## config.mk

```make
export PLATFORM = asap7
export DESIGN_NAME = conv_encoder_framer
export DESIGN_NICKNAME = d
export VERILOG_FILES = /design/src/rtl/conv_encoder_framer.sv
export SDC_FILE = /design/constraint.sdc
export NUM_CORES = 1
export LEC_CHECK = 0
export BUFFER_PORTS_ARGS = -buffer_cell BUFx3_ASAP7_75t_R
export CAP_MARGIN = 25
export CORE_MARGIN = 2
export CORE_UTILIZATION = 45
export CORNER = BC
export CTS_CLUSTER_DIAMETER = 40
export CTS_CLUSTER_SIZE = 28
export DETAILED_ROUTE_END_ITERATION = 10
export GPL_TIMING_DRIVEN = 0
export PLACE_DENSITY = 0.75
export SYNTH_ARGS = -nofsm -noshare
export SYNTH_HDL_FRONTEND = slang
export SYNTH_SLANG_ARGS = --single-unit
```

## constraint.sdc

```tcl
# times in ps, capacitances in fF
create_clock -name clk_sig -period 250 [get_ports clk_sig]
set_input_delay 25 -clock clk_sig [delete_from_list [all_inputs] [get_ports clk_sig]]
set_output_delay 25 -clock clk_sig [all_outputs]
set_load 2 [all_outputs]
```

## src/rtl/conv_encoder_framer.sv

```systemverilog
`default_nettype none
// ============================================================================
// Module   : conv_encoder_framer
// Brief    : Rate-1/2 feed-forward convolutional encoder with SOF/EOF framing
//            and zero-tail trellis termination, paced at one symbol per tick.
// Revision : 1.0 - initial release
// ============================================================================
module conv_encoder_framer #(
    parameter int             K          = 3,
    parameter logic [K-1:0]   G0         = 3'b111,
    parameter logic [K-1:0]   G1         = 3'b101,
    parameter int             SYM_CYCLES = 4
) (
    input  logic       clk_sig,
    input  logic       reset_sig,
    input  logic       in_bit,
    input  logic       in_valid,
    input  logic       in_sof,
    input  logic       in_eof,
    output logic       in_ready,
    output logic [1:0] code_sig,
    output logic       code_valid,
    output logic       frame_done,
    output logic       underrun
);

    localparam int CW = (SYM_CYCLES > 1) ? $clog2(SYM_CYCLES) : 1;
    localparam int TW = $clog2(K);

    localparam logic [CW-1:0] C_SYM_LAST  = CW'(SYM_CYCLES - 1);
    localparam logic [TW-1:0] C_TAIL_LEN  = TW'(K - 1);
    localparam logic [TW-1:0] C_TAIL_LAST = TW'(1);

    localparam logic [1:0] C_IDLE = 2'd0;
    localparam logic [1:0] C_DATA = 2'd1;
    localparam logic [1:0] C_TAIL = 2'd2;

    logic [1:0]    r_state;
    logic [1:0]    w_state_next;
    logic [CW-1:0] r_sym_cnt;
    logic [K-2:0]  r_sr;
    logic [K-2:0]  w_sr_base;
    logic [K-2:0]  w_sr_next;
    logic [TW-1:0] r_tail_cnt;
    logic [TW-1:0] w_tail_next;
    logic [1:0]    r_code;
    logic [1:0]    w_code_next;
    logic          r_code_valid;
    logic          r_underrun;
    logic          w_underrun_next;
    logic          r_frame_done;
    logic          w_frame_done_next;
    logic          w_tick;
    logic          w_encode;
    logic          w_b;
    logic [K-1:0]  w_win;

    assign w_tick = (r_sym_cnt == C_SYM_LAST);

    // State and datapath registers; everything except the symbol counter and
    // the done pulse only moves on a tick.
    always_ff @(posedge clk_sig) begin
        if (!reset_sig) begin
            r_state      <= C_IDLE;
            r_sym_cnt    <= '0;
            r_sr         <= '0;
            r_tail_cnt   <= '0;
            r_code       <= 2'b00;
            r_code_valid <= 1'b0;
            r_underrun   <= 1'b0;
            r_frame_done <= 1'b0;
        end else begin
            r_sym_cnt    <= w_tick ? '0 : r_sym_cnt + 1'b1;
            r_frame_done <= w_frame_done_next;
            if (w_tick) begin
                r_state      <= w_state_next;
                r_sr         <= w_sr_next;
                r_tail_cnt   <= w_tail_next;
                r_code       <= w_code_next;
                r_code_valid <= w_encode;
                r_underrun   <= w_underrun_next;
            end
        end
    end

    always_comb begin
        w_state_next = r_state;
        case (r_state)
            C_IDLE: begin
                if (in_valid && in_sof) begin
                    w_state_next = in_eof ? C_TAIL : C_DATA;
                end
            end
            C_DATA: begin
                if (in_valid && in_eof) begin
                    w_state_next = C_TAIL;
                end
            end
            C_TAIL: begin
                if (r_tail_cnt == C_TAIL_LAST) begin
                    w_state_next = C_IDLE;
                end
            end
            default: w_state_next = C_IDLE;
        endcase
    end

    always_comb begin
        w_encode          = 1'b0;
        w_b               = 1'b0;
        w_sr_base         = r_sr;
        w_tail_next       = r_tail_cnt;
        w_underrun_next   = r_underrun;
        w_frame_done_next = 1'b0;
        case (r_state)
            C_IDLE: begin
                // A new frame always starts from the all-zero trellis state.
                if (in_valid && in_sof) begin
                    w_encode    = 1'b1;
                    w_b         = in_bit;
                    w_sr_base   = '0;
                    w_tail_next = C_TAIL_LEN;
                end
            end
            C_DATA: begin
                if (in_valid) begin
                    w_encode = 1'b1;
                    w_b      = in_bit;
                    if (in_eof) begin
                        w_tail_next = C_TAIL_LEN;
                    end
                end else begin
                    w_underrun_next = 1'b1;
                end
            end
            C_TAIL: begin
                w_encode          = 1'b1;
                w_b               = 1'b0;
                w_tail_next       = r_tail_cnt - 1'b1;
                w_frame_done_next = w_tick && (r_tail_cnt == C_TAIL_LAST);
            end
            default: ;
        endcase
        w_win       = {w_b, w_sr_base};
        w_code_next = w_encode ? {^(w_win & G0), ^(w_win & G1)} : 2'b00;
    end

    generate
        if (K == 2) begin : g_sr_single
            always_comb w_sr_next = w_encode ? w_b : r_sr;
        end else begin : g_sr_multi
            always_comb w_sr_next = w_encode ? {w_b, w_sr_base[K-2:1]} : r_sr;
        end
    endgenerate

    assign in_ready   = w_tick && ((r_state == C_IDLE) || (r_state == C_DATA));
    assign code_sig   = r_code;
    assign code_valid = r_code_valid;
    assign frame_done = r_frame_done;
    assign underrun   = r_underrun;

endmodule
`default_nettype wire
```

# == Yosys cells after proc, flatten, opt, wreduce, memory -nomap -nowiden ==
# Cells that the tools add are included.
# classes
addsub,2
n_eq_ne,9
n_mux,18
bitwise,2
reduce_logical,15
# op_table
operator,count
2-bit two-way mux,10
2-bit case mux with 3 select lines,2
2-bit inequality test (second input constant),5
3-bit parity,2
5-bit AND reduction,1
2-bit by 1-bit == test with 1-bit output (second input constant),2
2-bit == test (second input constant),2
1-bit logical AND,4
1-bit two-way mux,4
2-bit AND reduction,2
4-bit AND reduction,1
1-bit case mux with 3 select lines,1
3-bit AND reduction,1
3-bit nonzero test,1
2-bit by 1-bit adder with 2-bit output (second input constant),1
2-bit zero test,1
1-bit inverter,2
1-bit case mux with 2 select lines,1
2-bit OR reduction,1
2-bit by 1-bit subtractor with 2-bit output (second input constant),1
1-bit logical OR,1
# totals
regBits,13
input_bits,6

# == Logic depth before layout (Yosys ltp) ==
# Gate-level depths: netlist of run 1.
# depth
word_depth,5
ltp_mapped,6
mapped_depth_nobuf,5

# == Worst setup path before layout of run 1 ==
# Ideal clock, no wire load.
# synth_path
path_type,register -> register
start,register r_state[1]
end,register r_code[1] (netlist: code_sig[1])
setup_ps,14.9
t_arrival_ps,150.6
path_slack_ps,84.5
path_stages_with_launch,7
synth_period_minus_slack_ps,165.5
path_cell_list,DFFHQNx1 BUFx6f AND2x4 OA21x2 OA21x2 AND5x1 OR3x2
# synth_between
elab_chain_cells,4
elab_cells_between_ends,8
cone_classes,eq/ne: 2; mux: 4; reduce/logical: 2
# synth_lines
element,line,rtl
from (decl),38,logic [1:0] r_state;
from (signal assigned),76,r_state <= w_state_next;
2-bit by 1-bit == test with 1-bit output / 2-bit zero test (equally long branches),115,case (r_state)
1-bit case mux with 2 select lines / 2-bit two-way mux (equally long branches),115,
3-bit parity,145,"w_code_next = w_encode ? {^(w_win & G0), ^(w_win & G1)} : 2'b00;"
2-bit two-way mux (*),145,
to (signal assigned),79,r_code <= w_code_next;
to (decl),46,logic [1:0] r_code;
# Mark *: on every way between the ends. The rest lies on a longest branch, timed or not.
# A chain may end at the register's enable or synchronous reset.

# == Final worst setup path of run 1 ==
# Same ends and word-level chain as after synthesis.

==> results of run 1 <==
registers in the layout (all words and copies together), names as in the netlist:
| register | cells |
|---|---|
| r_sr | 2 |
| code_valid | 1 |
| underrun | 1 |
| code_sig | 2 |
| r_tail_cnt | 2 |
| frame_done | 1 |
| r_state | 2 |
| r_sym_cnt | 2 |
worst max-delay path, cell delays in order, from the launching register on:
cell                  delay (ps)
DFFHQNx1_ASAP7_75t_R          41
BUFx6f_ASAP7_75t_R            17
AND2x4_ASAP7_75t_R            15
OA21x2_ASAP7_75t_R            21
OA21x2_ASAP7_75t_R            25
AND5x1_ASAP7_75t_R            30
OR3x2_ASAP7_75t_R             13
per-layer routing:
| layer | share of wire [%] | vias up | global-route usage [%] |
|---|---|---|---|
| M2 | 42 | 371 | 6.32 |
| M7 | 0 | - | 0 |
| M3 | 45 | 29 | 5.09 |
| M4 | 6.5 | 11 | 1.11 |
| M5 | 6.0 | 0 | 1.23 |
| M1 | - | 308 | - |
| M6 | 0 | 0 | 0 |
area by class of cell:
| class | instances | area share (%) |
|---|---|---|
| multi-input cells | 54 | 44.3 |
| clock buffers | 4 | 2.33 |
| inverters | 13 | 4.65 |
| well taps | 34 | 7.91 |
| flip-flops and latches | 13 | 30.2 |
| plain buffers | 3 | 2.91 |
| repair buffers | 11 | 7.67 |
power groups by stage:
stage | sequential (W) | combinational, W | clock, W
6_report | 0.0000827 | 0.0000199 | 0.0000474
5_1_grt | 0.0000827 | 0.0000208 | 0.0000501
4_1_cts | 0.0000826 | 0.0000200 | 0.0000481
3_5_place_dp | 0.0000856 | 0.0000199 | 0
3_3_place_gp | 0.0000855 | 0.0000198 | 0
2_1_floorplan | 0.0000854 | 0.0000141 | 0
cell usage in the layout (no fill, tap or decap):
| master | instances |
|---|---|
| NAND2x1_ASAP7_75t_R | 4 |
| NOR2x2_ASAP7_75t_R | 1 |
| AND3x1_ASAP7_75t_R | 7 |
| AND4x1_ASAP7_75t_R | 2 |
| BUFx6f_ASAP7_75t_R | 2 |
| AOI211x1_ASAP7_75t_R | 1 |
| OR4x1_ASAP7_75t_R | 1 |
| OR3x2_ASAP7_75t_R | 1 |
| AND2x4_ASAP7_75t_R | 1 |
| AND2x2_ASAP7_75t_R | 4 |
| XNOR2x2_ASAP7_75t_R | 1 |
| BUFx2_ASAP7_75t_R | 5 |
| OAI21x1_ASAP7_75t_R | 3 |
| OA21x2_ASAP7_75t_R | 9 |
| NOR2x1_ASAP7_75t_R | 7 |
| OA211x2_ASAP7_75t_R | 6 |
| OR2x2_ASAP7_75t_R | 1 |
| AND5x1_ASAP7_75t_R | 1 |
| INVx2_ASAP7_75t_R | 1 |
| XOR2x2_ASAP7_75t_R | 1 |
| DFFHQNx1_ASAP7_75t_R | 13 |
| INVx1_ASAP7_75t_R | 12 |
| BUFx3_ASAP7_75t_R | 11 |
| AO21x1_ASAP7_75t_R | 3 |
how the worst max path moves through the flow:
| stage | start | to | slack (ps) | cells after the start |
|---|---|---|---|---|
| after global placement | r_state[1] | code_sig[1] | 79 | 6 |
| after floorplan | r_state[1] | code_sig[1] | 84 | 6 |
| after global routing | r_sym_cnt[0] | in_ready | 74 | 3 |
| final | r_state[1] | code_sig[1] | 79 | 6 |
| after CTS | r_sym_cnt[0] | in_ready | 80 | 3 |
| after detailed placement | r_state[1] | code_sig[1] | 79 | 6 |
per-stage QoR:
stage	utilization [%]	std cells	worst slack (ps)	area [um^2]	power (W)
2_1_floorplan	-	83	84.5	10.3	0.0000995
3_3_place_gp	56.8	128	78.8	12.2	0.000105
3_5_place_dp	56.8	128	78.6	12.2	0.000106
4_1_cts	58.1	132	79.9	12.5	0.000151
5_1_grt	58.1	132	74.3	12.5	0.000154
6_report	58.1	132	79.4	12.5	0.000150
cell families (layout without fill, tap and decap cells):
group | Yosys count | count (layout) | share of synthesized area [%]
DFF | 13 | 13 | 36.8
AOI/OAI and AO/OA | 22 | 22 | 23.4
buffers and inverters | 16 | 31 | 9.21
xor gates and xnor gates | 2 | 2 | 3.12
and+or+nand+nor | 30 | 30 | 27.5
==> impl_metrics.json, run 1 <==
{
  "dr_wl_m3_um": 75,
  "arrival_time_reported_for_the_critical_path_endpoint_ps": 194,
  "r2r_slack_ps": 79,
  "finalWirelength_um": 168,
  "p_sw_share_pct": 25.2,
  "cts_max_path_buffers": 2,
  "detailed_place_hpwl_um": 129,
  "yosys.cell_types.count": 23,
  "route.detailed.wl_per_inst_um": 1.27,
  "synth-seq-cells": 13,
  "cts.hold.buffers_added": 0,
  "ctsResizeCount": 0,
  "min_delay_path_depth": 2,
  "detailedRoute.firstIterationViolations": 46,
  "die_x_um": 8.78,
  "cts_tree": "done",
  "synth.most_common_cell": "DFFHQNx1_ASAP7_75t_R",
  "postRouteAntennaNets": 0,
  "worst_vdd_ir_mv": 4.17,
  "num_rows": 17,
  "io_buffers": 11,
  "reg2regPathDepth": 6,
  "finalHoldViolCount": 0,
  "netlist.top_cell.by_area": "DFFHQNx1_ASAP7_75t_R",
  "total_number_of_nets_in_the_final_design": 105,
  "start_util_pct": 47.7,
  "power-per-cell-area_nw_per_um2": 12000,
  "timing.fmax_mhz": 5860,
  "worst_setup_hold_path_clk_slew_ps": 18,
  "synthesis.instances": 83,
  "routed-via-count": 719,
  "synth_area_um2": 10.3,
  "i_o_pins": 12,
  "power_frac_seq_pct": 55.1,
  "ys_top_cells_by_area": "DFFHQNx1_ASAP7_75t_R, OA21x2_ASAP7_75t_R, OA211x2_ASAP7_75t_R",
  "synth_async_sr_flop_share_pct": 0,
  "critPathCaptureType": "flip-flop",
  "die_height_um": 8.78,
  "fillerInstances": 123,
  "route.layer.m2.wl_um": 70,
  "first_global_vias": 698,
  "total_switching_power_w": 0.0000378,
  "place_congestion": 0.469,
  "worstPathRequired_ps": 274,
  "crit-reg2reg-launch": "r_state[1]",
  "antennaDiodeCount": 0,
  "warnings_synthesis": 1,
  "power_leakage_nw": 8.58,
  "hp-class": "in -> reg",
  "setup.worst_path.start_class": "flip-flop",
  "part_of_the_power_in_combinational_logic_pct": 13.3,
  "worstReg2RegEnd": "code_sig[1]",
  "timing.clock.skew_ps": 1.98,
  "synth.net_count": 89,
  "synthesis.area_per_instance_um2": 0.124,
  "whs_ps": 20.4,
  "flow.area_growth_from_synthesis_pct": 21.8,
  "drcViolationCount": 0,
  "dr.pass1.iters": 2,
  "status": "complete, no violations",
  "cts.sinks": 13,
  "intPower_w": 0.000112,
  "clk-insertion-delay-late_ps": 30,
  "grt_start_max_net_pins": 11,
  "power.clock.fraction_pct": 31.6,
  "setup_violations": 0,
  "cts-buffers-inserted": 3,
  "global_route.overflow_total": 0,
  "ff_latch_area_um2": 3.79,
  "grt_first_pass_wirelength_um": 291,
  "criticalPathCategory": "reg -> reg",
  "timing.hold.worst_endpoint": "r_tail_cnt[1]",
  "yosys-top-cells-count": "DFFHQNx1_ASAP7_75t_R, INVx1_ASAP7_75t_R, OA21x2_ASAP7_75t_R",
  "synth-seq-area-share_pct": 36.8,
  "cts-htree-levels": 1,
  "fraction_of_layout_instances_using_a_drive_strength_above_1_pct": 44.9,
  "design.core.area_um2": 21.6,
  "m4RoutedLength_um": 11,
  "finalWorstPathRequiredPeriod_ps": 171,
  "post_cts.repair.setup_buffers": 0,
  "rsz0062_at_grt": "false",
  "fin_tns_setup_ps": 0,
  "globalRouteTotalUtil_pct": 2.81,
  "path_max_fanout": 9,
  "fp.dieArea_um2": 77.1,
  "multi_input_comb_area_um2": 5.55,
  "worstMarginPinSlew_ps": 39.0,
  "clock_tree.root_cell": "BUFx2_ASAP7_75t_R",
  "yosys.area.top_type_share_pct": 36.8,
  "min_period_over_period_pct": 68.2,
  "maxSlewHeadroom_pct": 87.8,
  "postSynth.topFlopCell": "DFFHQNx1_ASAP7_75t_R",
  "worstHoldStart": "reset_sig",
  "max-cap-violations": 0,
  "report.final.slew_viol_count": 0,
  "avgViaCountPerCell": 5.45
}
Note: power is estimated with default switching activity, not from simulation.
==> run 2: changes to the inputs <==
- ABC_AREA: unset -> 1
- clock period: 250 -> 180 ps (I/O delays scaled with it)
==> impl_metrics.json, run 2 <==
{
  "global_route.overflow_total": 0,
  "critPathCaptureType": "flip-flop",
  "first_global_vias": 666,
  "grt_first_pass_wirelength_um": 281,
  "yosys.area.top_type_share_pct": 34.6,
  "dr.pass1.iters": 4,
  "routed-via-count": 704,
  "power_leakage_nw": 8.31,
  "clk-insertion-delay-late_ps": 32,
  "power-per-cell-area_nw_per_um2": 18200,
  "multi_input_comb_area_um2": 6.23,
  "die_x_um": 8.94,
  "hp-class": "in -> reg",
  "clock_tree.root_cell": "BUFx2_ASAP7_75t_R",
  "report.power.total_w": 0.000242,
  "critPathBufInv": 1,
  "cts_tree": "done",
  "synth.net_count": 92,
  "setup_violations": 0,
  "ff_latch_area_um2": 3.79,
  "rsz0062_at_grt": "false",
  "flow.area_growth_from_synthesis_pct": 21.1,
  "route.detailed.wl_per_inst_um": 1.23,
  "finalHoldViolCount": 0,
  "finalWorstPathRequiredPeriod_ps": 171,
  "whs_ps": 5.12,
  "synth_area_um2": 11.0,
  "cts.hold.buffers_added": 0,
  "critPathSlowestCell": "DFFHQNx1_ASAP7_75t_R",
  "yosys.cell_types.count": 24,
  "design.core.area_um2": 22.3,
  "worstMarginPinSlew_ps": 44.8,
  "most_frequent_cell_on_the_critical_path": "AOI21x1_ASAP7_75t_R",
  "detailed_place_hpwl_um": 137,
  "criticalPathCategory": "reg -> reg",
  "final_cell_mix": "INVx1_ASAP7_75t_R, DFFHQNx1_ASAP7_75t_R, BUFx3_ASAP7_75t_R",
  "worst_setup_hold_path_clk_slew_ps": 19,
  "ctsResizeCount": 0,
  "detailedRoute.firstIterationViolations": 13,
  "i_o_pins": 12,
  "worstPathRequired_ps": 201,
  "min_period_over_period_pct": 94.8,
  "layout_commonest_cell": "INVx1_ASAP7_75t_R",
  "synth-seq-area-share_pct": 34.6,
  "fp.dieArea_um2": 79.9,
  "yosys-top-cells-count": "INVx1_ASAP7_75t_R, DFFHQNx1_ASAP7_75t_R, AOI21x1_ASAP7_75t_R",
  "post-place-ws_ps": 11.0,
  "timing.clock.skew_ps": 1.68,
  "arrival_time_reported_for_the_critical_path_endpoint_ps": 192,
  "start_util_pct": 49.2,
  "route.layer.m2.wl_um": 62,
  "globalRouteTotalUtil_pct": 2.79,
  "total_number_of_nets_in_the_final_design": 107,
  "fin_cells": 134,
  "worst_path_dominant_cell_family": "flip-flops",
  "finalWorstSetupSlack_ps": 9.34,
  "grt_start_max_net_pins": 9,
  "ys_top_cells_by_area": "DFFHQNx1_ASAP7_75t_R, AOI21x1_ASAP7_75t_R, OAI21x1_ASAP7_75t_R",
  "synthesis.instances": 86,
  "fin_tns_setup_ps": 0,
  "netlist.top_cell.by_area": "DFFHQNx1_ASAP7_75t_R",
  "dp_cells": 130,
  "synth_async_sr_flop_share_pct": 0,
  "finalWirelength_um": 165,
  "antennaDiodeCount": 0,
  "postSynth.topFlopCell": "DFFHQNx1_ASAP7_75t_R",
  "max-cap-violations": 0,
  "avgViaCountPerCell": 5.25,
  "max_stage_delay_ps": 52,
  "post_cts.repair.setup_buffers": 0,
  "critical_path.cell_chain": "INVx1 > AOI21x1 > NOR2x1 > XOR2x2 > AOI21x1 > AOI21x1",
  "fraction_of_layout_instances_using_a_drive_strength_above_1_pct": 29.0,
  "m4RoutedLength_um": 15,
  "status": "complete, no violations",
  "postRouteAntennaNets": 0,
  "num_rows": 17,
  "warnings_synthesis": 1,
  "cts.sinks": 13,
  "synth-seq-cells": 13,
  "cts_max_path_buffers": 2,
  "synth.most_common_cell": "INVx1_ASAP7_75t_R",
  "io_buffers": 10,
  "dr_wl_m3_um": 77,
  "timing.fmax_mhz": 5860,
  "worst_vdd_ir_mv": 6.28,
  "report.final.slew_viol_count": 0,
  "path_max_fanout": 6,
  "maxSlewHeadroom_pct": 86.0,
  "cts-buffers-inserted": 3,
  "drcViolationCount": 0,
  "synthesis.area_per_instance_um2": 0.127,
  "cts-htree-levels": 1,
  "die_height_um": 8.94,
  "fillerInstances": 129,
  "place_congestion": 0.470,
  "setup.worst_path.start_class": "flip-flop"
}
[run 2: cell count changes after synthesis, sizes merged, moves of 2 or more]
cell   delta
AND2      -3
AOI21     +9
OA211     -6
INV       +3
OAI21     +3
NAND2     +4
NOR3      +2
OA21      -7
AND3      -5
NAND3     +3
[run 2: cell type report]
cell class	count	area share (%)
buffer	2	1.65
clock buffer	4	3.40
inverter	16	5.49
multi-input combinational	55	46.9
sequential	13	28.5
tap	34	7.46
timing repair buffer	10	6.59
[run 2: path summary, 6_finish.rpt]
kind               from           to  slack [ps]  cells past startpoint
min           reset_sig      r_sr[1]           5                      3
max reg2reg  r_state[0]  code_sig[1]           9                      6
min reg2reg  code_valid   code_valid          35                      1
max          r_state[0]  code_sig[1]           9                      6
[run 2: power breakdown]
group	total, W	switching, W	internal [W]
sequential	0.000115	0.00000276	0.000112
combinational	0.0000280	0.0000163	0.0000117
clock	0.0000988	0.0000390	0.0000597
[run 2: worst reg2reg max path: stages, from the launching register on]
cell and delay [ps]:
DFFHQNx1_ASAP7_75t_R 52, INVx1_ASAP7_75t_R 28, AOI21x1_ASAP7_75t_R 15, NOR2x1_ASAP7_75t_R 17
XOR2x2_ASAP7_75t_R 31, AOI21x1_ASAP7_75t_R 9, AOI21x1_ASAP7_75t_R 10
[run 2: per-stage QoR]
step	instance area, um^2	util, %
floorplan	11.0	-
finish	13.3	59.5
global route	13.3	59.5
global placement	12.8	57.5
detailed placement	12.8	57.5
CTS	13.3	59.5
[run 2: per-layer routing]
layer  GRT usage (%)  part of all wire [%]
M7                 0                     0
M6                 0                     0
M5              1.67                   6.1
M4              1.71                   9.1
M3              4.93                    47
M2              5.50                    38
[run 2: kinds of logic (layout without fill, tap and decap cells)]
group           after synthesis  after routing  share of synthesized area [%]
compound gates               23             23                           23.9
flops                        13             13                           34.6
simple gates                 29             29                           28.5
buf+inv                      18             32                           8.64
xor+xnor                      3              3                           4.39
